### src/rtl/pipe_pkg.sv
// Shared definitions for the inter-stage pipeline buffers: payload widths,
// field offsets for packing stage bundles, and occupancy encodings.
package pipe_pkg;

  localparam int XLEN   = 32;
  localparam int PC_W   = 32;
  localparam int INST_W = 32;
  localparam int REG_W  = 5;
  localparam int CTRL_W = 16;

  localparam int IF_ID_W  = PC_W + INST_W;
  localparam int ID_EX_W  = PC_W + 2 * XLEN + REG_W + CTRL_W;
  localparam int EX_MEM_W = 2 * XLEN + REG_W + CTRL_W;
  localparam int MEM_WB_W = XLEN + REG_W + CTRL_W;

  // Fields are packed from bit 0 upward in the order listed.
  localparam int IF_ID_PC_LSB   = 0;
  localparam int IF_ID_INST_LSB = IF_ID_PC_LSB + PC_W;

  localparam int ID_EX_CTRL_LSB = 0;
  localparam int ID_EX_RD_LSB   = ID_EX_CTRL_LSB + CTRL_W;
  localparam int ID_EX_RS2_LSB  = ID_EX_RD_LSB + REG_W;
  localparam int ID_EX_RS1_LSB  = ID_EX_RS2_LSB + XLEN;
  localparam int ID_EX_PC_LSB   = ID_EX_RS1_LSB + XLEN;

  localparam int EX_MEM_CTRL_LSB = 0;
  localparam int EX_MEM_RD_LSB   = EX_MEM_CTRL_LSB + CTRL_W;
  localparam int EX_MEM_STV_LSB  = EX_MEM_RD_LSB + REG_W;
  localparam int EX_MEM_ALU_LSB  = EX_MEM_STV_LSB + XLEN;

  localparam int MEM_WB_CTRL_LSB = 0;
  localparam int MEM_WB_RD_LSB   = MEM_WB_CTRL_LSB + CTRL_W;
  localparam int MEM_WB_RES_LSB  = MEM_WB_RD_LSB + REG_W;

  localparam logic [1:0] OCC_EMPTY = 2'd0;
  localparam logic [1:0] OCC_ONE   = 2'd1;
  localparam logic [1:0] OCC_FULL  = 2'd2;

endpackage

### src/rtl/pipe_skid_entry.sv
// One buffer slot: valid, halt flag and payload with clear and load controls.
// Clear wins over load; only valid/halt are dropped on clear, payload stays stale.
module pipe_skid_entry #(
  parameter int DATA_W = 64
) (
  input  logic              clk_i,
  input  logic              rst_i,
  input  logic              clr_i,
  input  logic              load_i,
  input  logic              valid_i,
  input  logic              halt_i,
  input  logic [DATA_W-1:0] data_i,
  output logic              valid_o,
  output logic              halt_o,
  output logic [DATA_W-1:0] data_o
);

  logic              valid_q;
  logic              halt_q;
  logic [DATA_W-1:0] data_q;

  always_ff @(negedge clk_i) begin
    if (rst_i) begin
      valid_q <= 1'b0;
      halt_q  <= 1'b0;
      data_q  <= '0;
    end else if (clr_i) begin
      valid_q <= 1'b0;
      halt_q  <= 1'b0;
    end else if (load_i) begin
      valid_q <= valid_i;
      halt_q  <= halt_i & valid_i;
      data_q  <= data_i;
    end
  end

  assign valid_o = valid_q;
  assign halt_o  = halt_q;
  assign data_o  = data_q;

endmodule

### src/rtl/pipe_stage_buf.sv
// Inter-stage pipeline register with valid/ready handshake, optional skid slot,
// flush and halt-token blocking. State updates on the falling edge of CLK.
module pipe_stage_buf
  import pipe_pkg::*;
#(
  parameter int DATA_W     = 64,
  parameter bit SKID_EN    = 1'b1,
  parameter bit HALT_BLOCK = 1'b1
) (
  input  logic              CLK,
  input  logic              RST,
  input  logic              in_valid,
  output logic              in_ready,
  input  logic [DATA_W-1:0] in_data,
  input  logic              in_halt,
  input  logic              flush,
  output logic              out_valid,
  input  logic              out_ready,
  output logic [DATA_W-1:0] out_data,
  output logic              out_halt,
  output logic              halted,
  output logic [1:0]        occupancy
);

  logic              main_v, main_h, skid_v, skid_h;
  logic [DATA_W-1:0] main_data, skid_data;
  logic              halted_q, halted_d;
  logic              blocked, in_xfer, out_xfer;
  logic              main_load, main_clr, main_from_skid, skid_load, skid_clr;
  logic              main_h_d;
  logic [DATA_W-1:0] main_data_d;

  always_comb begin
    blocked   = halted_q & HALT_BLOCK;
    // With the skid slot, ready depends on registered state only.
    in_ready  = (SKID_EN ? !skid_v : (!main_v | out_ready)) & !blocked;
    in_xfer   = in_valid & in_ready;
    out_xfer  = main_v & out_ready;

    main_from_skid = skid_v & out_xfer;
    main_load      = main_from_skid | (in_xfer & (!main_v | out_xfer));
    main_clr       = flush | (out_xfer & !main_load);
    main_h_d       = main_from_skid ? skid_h    : in_halt;
    main_data_d    = main_from_skid ? skid_data : in_data;

    skid_load = SKID_EN & in_xfer & main_v & !out_xfer;
    skid_clr  = flush | main_from_skid;

    halted_d = halted_q;
    if (flush) begin
      halted_d = 1'b0;
    end else if (in_xfer & in_halt) begin
      halted_d = 1'b1;
    end
  end

  always_ff @(negedge CLK) begin
    if (RST) begin
      halted_q <= 1'b0;
    end else begin
      halted_q <= halted_d;
    end
  end

  pipe_skid_entry #(.DATA_W(DATA_W)) u_main (
    .clk_i   (CLK),
    .rst_i   (RST),
    .clr_i   (main_clr),
    .load_i  (main_load),
    .valid_i (1'b1),
    .halt_i  (main_h_d),
    .data_i  (main_data_d),
    .valid_o (main_v),
    .halt_o  (main_h),
    .data_o  (main_data)
  );

  pipe_skid_entry #(.DATA_W(DATA_W)) u_skid (
    .clk_i   (CLK),
    .rst_i   (RST),
    .clr_i   (skid_clr),
    .load_i  (skid_load),
    .valid_i (1'b1),
    .halt_i  (in_halt),
    .data_i  (in_data),
    .valid_o (skid_v),
    .halt_o  (skid_h),
    .data_o  (skid_data)
  );

  assign out_valid = main_v;
  assign out_data  = main_data;
  assign out_halt  = main_h & main_v;
  assign halted    = halted_q;
  assign occupancy = skid_v ? OCC_FULL : (main_v ? OCC_ONE : OCC_EMPTY);

endmodule
### config.mk
export PLATFORM = asap7
export DESIGN_NAME = pipe_stage_buf
export DESIGN_NICKNAME = d
export VERILOG_FILES = /design/src/rtl/pipe_pkg.sv /design/src/rtl/pipe_skid_entry.sv /design/src/rtl/pipe_stage_buf.sv
export SDC_FILE = /design/constraint.sdc
export NUM_CORES = 1
export LEC_CHECK = 0
export BUFFER_PORTS_ARGS = -buffer_cell BUFx2_ASAP7_75t_R
export CAP_MARGIN = 10
export CORE_UTILIZATION = 51
export CORNER = TC
export CTS_CLUSTER_SIZE = 20
export DETAILED_ROUTE_END_ITERATION = 16
export GPL_ROUTABILITY_DRIVEN = 0
export PLACE_DENSITY_LB_ADDON = 0.3
export SLEW_MARGIN = 20
export SYNTH_ARGS = -nofsm -noshare
export SYNTH_HDL_FRONTEND = slang
export SYNTH_SLANG_ARGS = --single-unit
export TNS_END_PERCENT = 5
### constraint.sdc
# times in ps, capacitances in fF
create_clock -name CLK -period 250 [get_ports CLK]
set_input_delay 25 -clock CLK [delete_from_list [all_inputs] [get_ports CLK]]
set_output_delay 25 -clock CLK [all_outputs]
set_load 0.5 [all_outputs]
### asap7_excerpts/config.mk
# Excerpt of asap7/config.mk
# The design's config.mk overrides what is set with ?=.
export DONT_USE_CELLS          = *x1p*_ASAP7* *xp*_ASAP7*
export DONT_USE_CELLS          += SDF* ICG*
export IO_PLACER_H             ?= M4
export IO_PLACER_V             ?= M5
export MIN_ROUTING_LAYER       ?= M2
export MIN_CLK_ROUTING_LAYER   ?= M4
export MAX_ROUTING_LAYER       ?= M7
### asap7_excerpts/tech.lef
# Excerpt of asap7/lef/asap7_tech_1x_201209.lef
LAYER M1
  TYPE ROUTING ;
  DIRECTION VERTICAL ;
  PITCH 0.036 ;
  WIDTH 0.018 ;
END M1
LAYER M2
  TYPE ROUTING ;
  DIRECTION HORIZONTAL ;
  WIDTH 0.018 ;
  PITCH 0.045 0.036 ;
END M2
LAYER M3
  TYPE ROUTING ;
  DIRECTION VERTICAL ;
  PITCH 0.036 ;
  WIDTH 0.018 ;
END M3
LAYER M4
  TYPE ROUTING ;
  DIRECTION HORIZONTAL ;
  PITCH 0.048 ;
  WIDTH 0.024 ;
END M4
LAYER M5
  TYPE ROUTING ;
  DIRECTION VERTICAL ;
  PITCH 0.048 ;
  WIDTH 0.024 ;
END M5
LAYER M6
  TYPE ROUTING ;
  DIRECTION HORIZONTAL ;
  PITCH 0.064 ;
  WIDTH 0.032 ;
END M6
LAYER M7
  TYPE ROUTING ;
  DIRECTION VERTICAL ;
  PITCH 0.064 ;
  WIDTH 0.032 ;
  TYPE ROUTING ;
  DIRECTION VERTICAL ;
END M7
# Excerpt of asap7/lef/asap7sc7p5t_28_R_1x_220121a.lef
SITE asap7sc7p5t
  CLASS CORE ;
  SIZE 0.054 BY 0.270 ;
END asap7sc7p5t
### asap7_excerpts/setRC.tcl
# Excerpt of asap7/setRC.tcl
# Resistance in kohm and capacitance in fF, per um of wire. Final timing uses extracted values instead.
set_layer_rc -layer M2 -resistance 4.62311E-02 -capacitance 1.84542E-01
set_layer_rc -layer M3 -resistance 3.63251E-02 -capacitance 1.53955E-01
set_layer_rc -layer M4 -resistance 2.03083E-02 -capacitance 1.89434E-01
set_layer_rc -layer M5 -resistance 1.93005E-02 -capacitance 1.71593E-01
set_layer_rc -layer M6 -resistance 1.18619E-02 -capacitance 1.76146E-01
set_layer_rc -layer M7 -resistance 1.25311E-02 -capacitance 1.47030E-01
set_wire_rc -signal -resistance 3.23151E-02 -capacitance 1.73323E-01
set_wire_rc -clock -resistance 5.13971E-02 -capacitance 1.44549E-01
### asap7_excerpts/cells.lib
/* Excerpt of the cell library that the flow read, with its values unchanged. Cells: for some kinds
   of gate, the type with the most total area after synthesis (run 1). The tables are samples, cut
   to their first index points. All files have the units and conditions of the first. Everything
   else is left out. */
/* asap7/lib/NLDM/asap7sc7p5t_AO_RVT_TT_nldm_211120.lib.gz */
library (asap7sc7p5t_AO_RVT_TT_nldm_211120) {
  delay_model : table_lookup;
  capacitive_load_unit (1,ff);
  leakage_power_unit : "1pW";
  time_unit : "1ps";
  voltage_unit : "1V";
  nom_temperature : 25;
  nom_voltage : 0.7;
  operating_conditions (PVT_0P7V_25C) {
    process : 1;
    temperature : 25;
    voltage : 0.7;
  }
  cell (AO21x1_ASAP7_75t_R) {
    area : 0.08748;
    leakage_power () {
      value : 121.333;
    }
    pin (Y) {
      direction : output;
      function : "(A1 * A2) + (B)";
    }
    pin (A1) {
      direction : input;
      capacitance : 0.556025;
    }
    pin (A2) {
      direction : input;
      capacitance : 0.57002;
    }
    pin (B) {
      direction : input;
      capacitance : 0.570737;
    }
  }
}
/* asap7/lib/NLDM/asap7sc7p5t_INVBUF_RVT_TT_nldm_220122.lib.gz */
library (asap7sc7p5t_INVBUF_RVT_TT_nldm_211120) {
  cell (INVx1_ASAP7_75t_R) {
    area : 0.04374;
    leakage_power () {
      value : 51.1588;
    }
    pin (Y) {
      direction : output;
      function : "!A";
    }
    pin (A) {
      direction : input;
      capacitance : 0.619928;
    }
  }
}
/* asap7/lib/NLDM/asap7sc7p5t_OA_RVT_TT_nldm_211120.lib.gz */
library (asap7sc7p5t_OA_RVT_TT_nldm_211120) {
  power_lut_template (power_template_7x7_x1) {
    variable_1 : input_transition_time;
    variable_2 : total_output_net_capacitance;
  }
  cell (OA211x2_ASAP7_75t_R) {
    area : 0.11664;
    leakage_power () {
      value : 158.446;
    }
    pin (Y) {
      direction : output;
      function : "(A1 * B * C) + (A2 * B * C)";
      internal_power () {
        related_pin : "C";
        when : "(!A1 * A2 * B)";
        rise_power (power_template_7x7_x1) {
          index_1 ("5, 10");
          index_2 ("1.44, 2.88");
          values ( \
            "0.182451, 0.188444", \
            "0.18054, 0.186668" \
          );
        }
      }
    }
    pin (A1) {
      direction : input;
      capacitance : 0.488092;
    }
    pin (A2) {
      direction : input;
      capacitance : 0.516908;
    }
    pin (B) {
      direction : input;
      capacitance : 0.393812;
    }
    pin (C) {
      direction : input;
      capacitance : 0.404454;
    }
  }
}
/* asap7/lib/NLDM/asap7sc7p5t_SEQ_RVT_TT_nldm_220123.lib */
library (asap7sc7p5t_SEQ_RVT_TT_nldm_220123) {
  power_lut_template (passive_power_template_7x1) {
    variable_1 : input_transition_time;
  }
  cell (DFFLQNx1_ASAP7_75t_R) {
    area : 0.2916;
    leakage_power () {
      value : 229.737;
    }
    pin (QN) {
      direction : output;
      function : "IQN";
    }
    pin (CLK) {
      direction : input;
      capacitance : 0.480775;
      internal_power () {
        when : "(!D * !QN)";
        rise_power (passive_power_template_7x1) {
          index_1 ("5, 10, 20");
          values ( \
            "0.429068, 0.425699, 0.420298" \
          );
        }
      }
    }
    pin (D) {
      direction : input;
      capacitance : 0.558335;
    }
    ff (IQN,IQNN) {
      clocked_on : "!CLK";
      next_state : "!D";
    }
  }
}
/* asap7/lib/NLDM/asap7sc7p5t_SIMPLE_RVT_TT_nldm_211120.lib.gz */
library (asap7sc7p5t_SIMPLE_RVT_TT_nldm_211120) {
  cell (NOR2x1_ASAP7_75t_R) {
    area : 0.08748;
    leakage_power () {
      value : 82.0628;
    }
    pin (Y) {
      direction : output;
      function : "(!A * !B)";
    }
    pin (A) {
      direction : input;
      capacitance : 1.00136;
    }
    pin (B) {
      direction : input;
      capacitance : 1.01718;
    }
  }
}
; Yosys cells after proc, flatten, opt, wreduce, memory -nomap -nowiden
; Index checks and enable logic that the tools add are counted.
[totals]
elab_cells = 37
ff_bits = 133
in_bits = 70
output_inout_bits = 70
[op_classes]
n_bitwise = 16
reduce_logical = 10
mux = 4
[op_table]
columns = cell, n
row1 = two-way mux 64 bit, 1
row2 = bitwise AND 1 bit, 10
row3 = OR reduction 2 bit, 3
row4 = logical NOT 1 bit, 5
row5 = OR 1 bit, 4
row6 = AND reduction 2 bit, 2
row7 = two-way mux 1 bit, 2
row8 = two-way mux 2 bit, 1
row9 = NOT 1 bit, 2

; Logic depth before layout (Yosys ltp)
; Gate-level depths: netlist (run 1).
[depth]
depth_word = 10
ltp_mapped = 8
mapped_depth_nobuf = 4

; By module
; Synthesis (run 1) repeated with hierarchy kept, for this count alone.
[unflattened]
hier_cells = 757
area_unflattened_um2 = 93.749
[by_module_without_submodules]
columns = mod, cells_per_inst, area_each_um2, seq_area_each_um2, n_inst
row1 = pipe_skid_entry, 295, 39.031, 19.246, 2
row2 = pipe_stage_buf, 167, 15.688, 0.292, 1

; Cells and area after synthesis (run 1), for the excerpt's cell types
[synth_cells_by_type]
columns = cell, n, total_area_um2
row1 = DFFLQNx1, 133, 38.783
row2 = OA211x2, 128, 14.930
row3 = NOR2x1, 68, 5.949
row4 = INVx1, 135, 5.905
row5 = AO21x1, 67, 5.861
row6 = other types (17), 218, 20.514
row7 = all cells, 749, 91.941

==> results of run 1 <==
[power by group through the flow]
stage / Combinational [mW] / Clock [mW] / Sequential [mW]
floorplan: 0.116 / 0 / 0.685
global placement: 0.168 / 0 / 0.687
detailed placement: 0.170 / 0 / 0.687
CTS: 0.182 / 0.741 / 0.669
global route: 0.193 / 0.763 / 0.669
finish: 0.184 / 0.737 / 0.669
[worst register-to-register path, stage delays in order (launching register included)]
cell      delay [ps]
DFFLQNx1          68
BUFx6f            26
BUFx6f            16
BUFx6f            17
NOR2x2            14
OA211x2           37
BUFx10            36
BUFx4f            38
NOR2x1            11
OA21x2            25
[registers in the layout, summed over array words and instances, names as in the netlist]
name,flops
u_main.data_o,64
u_skid.data_o,64
halted,1
u_main.halt_o,1
u_main.valid_o,1
u_skid.halt_o,1
u_skid.valid_o,1
[layout by cell type, fill, tap and decap left out, drive strengths merged]
master,count
AOI211,1
AND3,4
BUF,252
AO21,67
OA211,128
NAND2,67
AND2,4
AND4,2
OAI21,1
OA21,66
OR2,2
OR4,1
NOR2,68
OR5,1
INV,138
AOI21,1
DFFLQN,133
[final timing paths]
kind,startpoint,to,cells after the start
max,u_main.valid_o,occupancy[0],3
min,u_main.data_o[28],u_main.data_o[28],2
max reg2reg,u_main.valid_o,u_main.data_o[42],9
min reg2reg,u_main.data_o[28],u_main.data_o[28],2
[cells by family after synthesis]
kind of cell / Yosys count / synth area share [%]
AO/OA/AOI/OAI: 264 / 30.4
flip-flops: 133 / 42.2
AND/OR/NAND/NOR: 149 / 14.3
buffers and inverters: 203 / 13.2
[layout make-up]
cell class	count	area share, %
clock inverter	2	0.126
tap	98	2.46
sequential	133	33.4
multi-input combinational	413	35.5
clock buffer	30	5.10
inverter	136	5.16
timing repair buffer	222	18.2
[synth_stat cells (all sizes together)]
library cell  instances
NAND2                67
INV                 136
AO21                 67
AOI211                1
OR4                   1
AND4                  2
AND3                  4
BUF                  67
OR5                   1
OA21                 66
AOI21                 1
NOR2                 68
DFFLQN              133
OR2                   2
OA211               128
AND2                  4
OAI21                 1
[layer usage]
metal / wire [um] / vias to the layer above / share of wire [%] / global-route usage, %
M7: 0 / - / 0 / 0
M1: - / 2809 / - / -
M6: 0 / 0 / 0 / 0
M4: 196 / 100 / 10 / 3.60
M5: 90 / 0 / 4.8 / 3.52
M3: 905 / 434 / 48 / 19.2
M2: 693 / 3704 / 37 / 20.8
[repair_timing]
action	4_1_cts	5_1_grt
hold endpoints to repair	0	0
setup buffers	3	7
setup endpoints to repair	200	200
hold buffers	0	0
gates cloned	0	0
resized for setup	89	5
pin swaps	37	2
==> impl_metrics.py, run 1 <==
metrics = {
    "floorplanning": {
        "std_cell_rows": 49,
        "die_w_um": 15.4,
        "core_area_um2": 177,
        "ioPinCount": 140,
        "dieArea_um2": 238,
        "initial_utilization_pct": 51.9,
        "die_y_um": 15.4,
    },
    "sta": {
        "timing.hold.ws_ps": 77.2,
        "setup_viol": 201,
        "tightest_slew_ps": 87.9,
        "fin_skew_ps": 5.36,
        "relSlewSlack_pct": 72.5,
        "drv_slew": 0,
        "setup_tns_ps": -11332,
        "rsz0062_at_grt": "yes",
        "setup_ws_ps": -110,
        "finalHoldViolCount": 0,
    },
    "synthesis": {
        "avgSynthCellArea_um2": 0.123,
        "syn_inst": 749,
        "ys_ff_latch": 133,
        "yosys.area.top_type_share_pct": 42.2,
        "ys_seq_area_share_pct": 42.2,
        "synth_fp_nets": 819,
        "synthDistinctLibCells": 22,
        "syn-cell-area_um2": 91.9,
        "yosysWarningCount": 1,
        "synth_top_area_cell": "DFFLQNx1",
        "synthTopCellsByArea": "DFFLQNx1, OA211x2, OA21x2",
    },
    "power": {
        "p_leak_nw": 126,
        "p_total_mw": 1.59,
        "intPower_mw": 1.25,
        "peakVddDrop_mv": 5.93,
        "switchingPower_uw": 339,
        "clkPwrFrac_pct": 46.3,
        "powerDensity_nw_per_um2": 13700,
        "seqPwrFrac_pct": 42.1,
        "swShare_pct": 21.4,
        "comb_power_share_pct": 11.6,
    },
    "clock_tree": {
        "cts_tree": "done",
        "cts_made_buffers": 17,
        "path_clk_slew_ps": 13,
        "htreeDepth": 4,
        "clock-sinks": 133,
        "clock_path_buffers": 2,
        "cts_root_buf": "BUFx4",
        "clk_latency_ps": 85,
    },
    "routing": {
        "drt_first_pass_iters": 4,
        "via_count": 7047,
        "wl_per_cell_um": 1.82,
        "routed_wl_um": 1880,
        "drtAntennaViolNets": 0,
        "via_per_inst": 6.82,
        "drtIter0Drc": 160,
        "drcViolationCount": 0,
    },
    "cells_and_area": {
        "area.sequential_um2": 38.8,
        "fillers": 908,
        "final_util_pct": 65.5,
        "area_growth_pct": 26.3,
        "num_antenna_cells": 0,
        "stdcell_count": 1034,
        "layout-drive-gt1-share_pct": 49.0,
        "stdcell_area_um2": 116,
        "multiInputGateArea_um2": 41.2,
        "finish.net_count": 993,
    },
    "placed_design": {
        "placed_area_um2": 107,
        "portBuffers": 139,
        "dp.cells": 992,
        "hpwl_um": 1320,
        "dpl_worst_slack_ps": -109,
    },
    "worst_setup_path": {
        "crit_buf_inv": 2,
        "timing.critical_path.cells": "INVx1 -> AND2x2 -> BUFx3",
        "crit_path_end_kind": "primary output",
        "cp.arrival_ps": 335,
        "worstPathMaxFanout": 3,
        "start_kind": "flip-flop",
        "path_delay_family": "flip-flops",
        "crit_required_ps": 225,
        "path_class": "flip-flop to primary output",
        "slowest_stage": "DFFLQNx1",
        "rrSetupSlack_ps": -51,
        "slowest_delay_ps": 68,
    },
    "global_route": {
        "grt_pass1_vias": 6786,
        "grt.total_usage_pct": 9.65,
        "grt_pass1_wl_um": 3080,
        "grt_max_degree": 50,
        "grt_overflow": 0,
    },
    "hold_path": {
        "worst_hold_path_type": "flip-flop to flip-flop",
    },
    "flow_run": {
        "maxCapViolCount": 0,
    },
    "status": {
        "status": "finished, violations left",
        "violations": "setup timing",
    },
}
No activity file was read; power rests on OpenSTA's default activity.
==> inputs of run 2 (changes only) <==
--- a/config.mk
+++ b/config.mk
@@ -13,6 +13,7 @@
 export DETAILED_ROUTE_END_ITERATION = 16
 export GPL_ROUTABILITY_DRIVEN = 0
 export PLACE_DENSITY_LB_ADDON = 0.3
+export REMOVE_ABC_BUFFERS = 1
 export SLEW_MARGIN = 20
 export SYNTH_ARGS = -nofsm -noshare
 export SYNTH_HDL_FRONTEND = slang
==> impl_metrics.py, run 2 (synthesis gave the netlist of run 1 again) <==
metrics = {
    "status": {
        "status": "finished, violations left",
        "violations": "setup timing",
    },
    "placed_design": {
        "portBuffers": 139,
        "dpl_worst_slack_ps": -116,
        "placed_area_um2": 106,
        "hpwl_um": 1310,
    },
    "sta": {
        "drv_slew": 0,
        "setup_tns_ps": -11080,
        "finalHoldViolCount": 0,
        "relSlewSlack_pct": 77.6,
        "fin_skew_ps": 6.58,
        "setup_viol": 200,
        "setup_ws_ps": -109,
        "rsz0062_at_grt": "yes",
        "tightest_slew_ps": 71.6,
    },
    "routing": {
        "drtIter0Drc": 163,
        "drt-m2-wl_um": 755,
        "drt_first_pass_iters": 3,
        "drcViolationCount": 0,
        "wl_m4_um": 206,
        "drtAntennaViolNets": 0,
        "via_per_inst": 6.84,
        "wl_per_cell_um": 1.91,
        "m3_length_um": 918,
        "via_count": 7000,
        "routed_wl_um": 1950,
    },
    "worst_setup_path": {
        "path_class": "flip-flop to primary output",
        "cp.arrival_ps": 334,
        "timing.critical_path.cells": "BUFx3 -> NOR2x1 -> BUFx3",
        "crit_path_end_kind": "primary output",
        "start_kind": "flip-flop",
        "crit_required_ps": 225,
        "worstPathMaxFanout": 3,
        "slowest_delay_ps": 66,
        "cpMostUsedCell": "BUFx3",
        "slowest_stage": "DFFLQNx1",
    },
    "power": {
        "peakVddDrop_mv": 4.47,
        "p_leak_nw": 121,
        "powerDensity_nw_per_um2": 13000,
        "p_total_mw": 1.48,
    },
    "clock_tree": {
        "clk_latency_ps": 86,
        "clock-sinks": 133,
        "path_clk_slew_ps": 14,
        "htreeDepth": 4,
        "cts_tree": "done",
        "cts_root_buf": "BUFx4",
        "ctsHoldBuffers": 0,
        "clock_path_buffers": 2,
        "cts_made_buffers": 17,
    },
    "global_route": {
        "grt_overflow": 0,
        "grt.total_usage_pct": 9.98,
        "grt_pass1_wl_um": 3150,
        "grt_max_degree": 51,
        "grt_pass1_vias": 6678,
    },
    "cells_and_area": {
        "layout-drive-gt1-share_pct": 48.4,
        "finish.net_count": 983,
        "final_cell_mix": "INVx1, DFFLQNx1, OA211x2",
        "num_antenna_cells": 0,
        "stdcell_area_um2": 114,
        "area_growth_pct": 23.8,
    },
    "floorplanning": {
        "ioPinCount": 140,
        "std_cell_rows": 49,
        "die_y_um": 15.4,
        "die_w_um": 15.4,
        "initial_utilization_pct": 51.9,
        "core_area_um2": 177,
        "dieArea_um2": 238,
    },
    "flow_run": {
        "maxCapViolCount": 0,
    },
    "hold_path": {
        "worst_hold_path_type": "flip-flop to flip-flop",
    },
}
[run 2: cell types whose count changed in the layout (fill, tap and decap cells not counted)]
cell / change
BUFx2: +3
BUFx6f: -2
BUFx12f: -3
INVx1: -1
NOR2x2: -1
BUFx24: -1
NOR2x1: +1
BUFx10: -2
BUFx3: -5
[run 2: area by class of cell]
type | instances | area [um2]
inverters | 136 | 6.02
clock inverters | 1 | 0.0729
flip-flops and latches | 133 | 38.8
fillers | 923 | 63.3
clock buffers | 30 | 4.93
well taps | 98 | 2.86
multi-input cells | 413 | 41.2
repair buffers | 212 | 20.0
[run 2: timing repair]
action / 4_1_cts / 5_1_grt
resized for setup: 80 / 12
setup buffers: 7 / 6
pin swaps: 29 / 21
setup endpoints to repair: 200 / 200
[run 2: worst paths after layout]
kind                            depth (start not counted)           endpoint              start  slack (ps)
worst max-delay path                                    3           out_halt     u_main.valid_o        -109
worst min-delay path                                    2  u_main.data_o[24]  u_main.data_o[24]          79
worst max register to register                          8  u_main.data_o[46]     u_skid.valid_o         -61
worst min register to register                          2  u_main.data_o[24]  u_main.data_o[24]          79
[run 2: layer usage]
layer / track usage [%] / share of wire, % / up-vias
M4: 3.57 / 11 / 86
M1: - / - / 2788
M5: 3.29 / 3.6 / 0
M3: 19.0 / 47 / 470
M2: 23.0 / 39 / 3656
M6: 0 / 0 / 0
M7: 0 / 0 / -
[run 2: where the power goes]
part | switching, mW | internal (mW) | total (mW)
logic | 0.0759 | 0.108 | 0.184
registers | 0.0141 | 0.654 | 0.669
clock network | 0.239 | 0.389 | 0.628
total | 0.329 | 1.15 | 1.48
[run 2: through the flow]
step	hold WS, ps	utilization, %	cells
6_report	78.5	64.3	1023
5_1_grt	79.9	64.3	1023
4_1_cts	78.5	63.7	1017
3_5_place_dp	75.1	59.7	979
3_3_place_gp	75.0	59.7	979
2_1_floorplan	74.7	-	682
[run 2: worst max-delay path, delay by kind of cell (launching register included)]
| family | cells | cell delay (ps) |
|---|---|---|
| buffers and inverters | 2 | 46 |
| and+or+nand+nor | 1 | 13 |
| DFF | 1 | 66 |
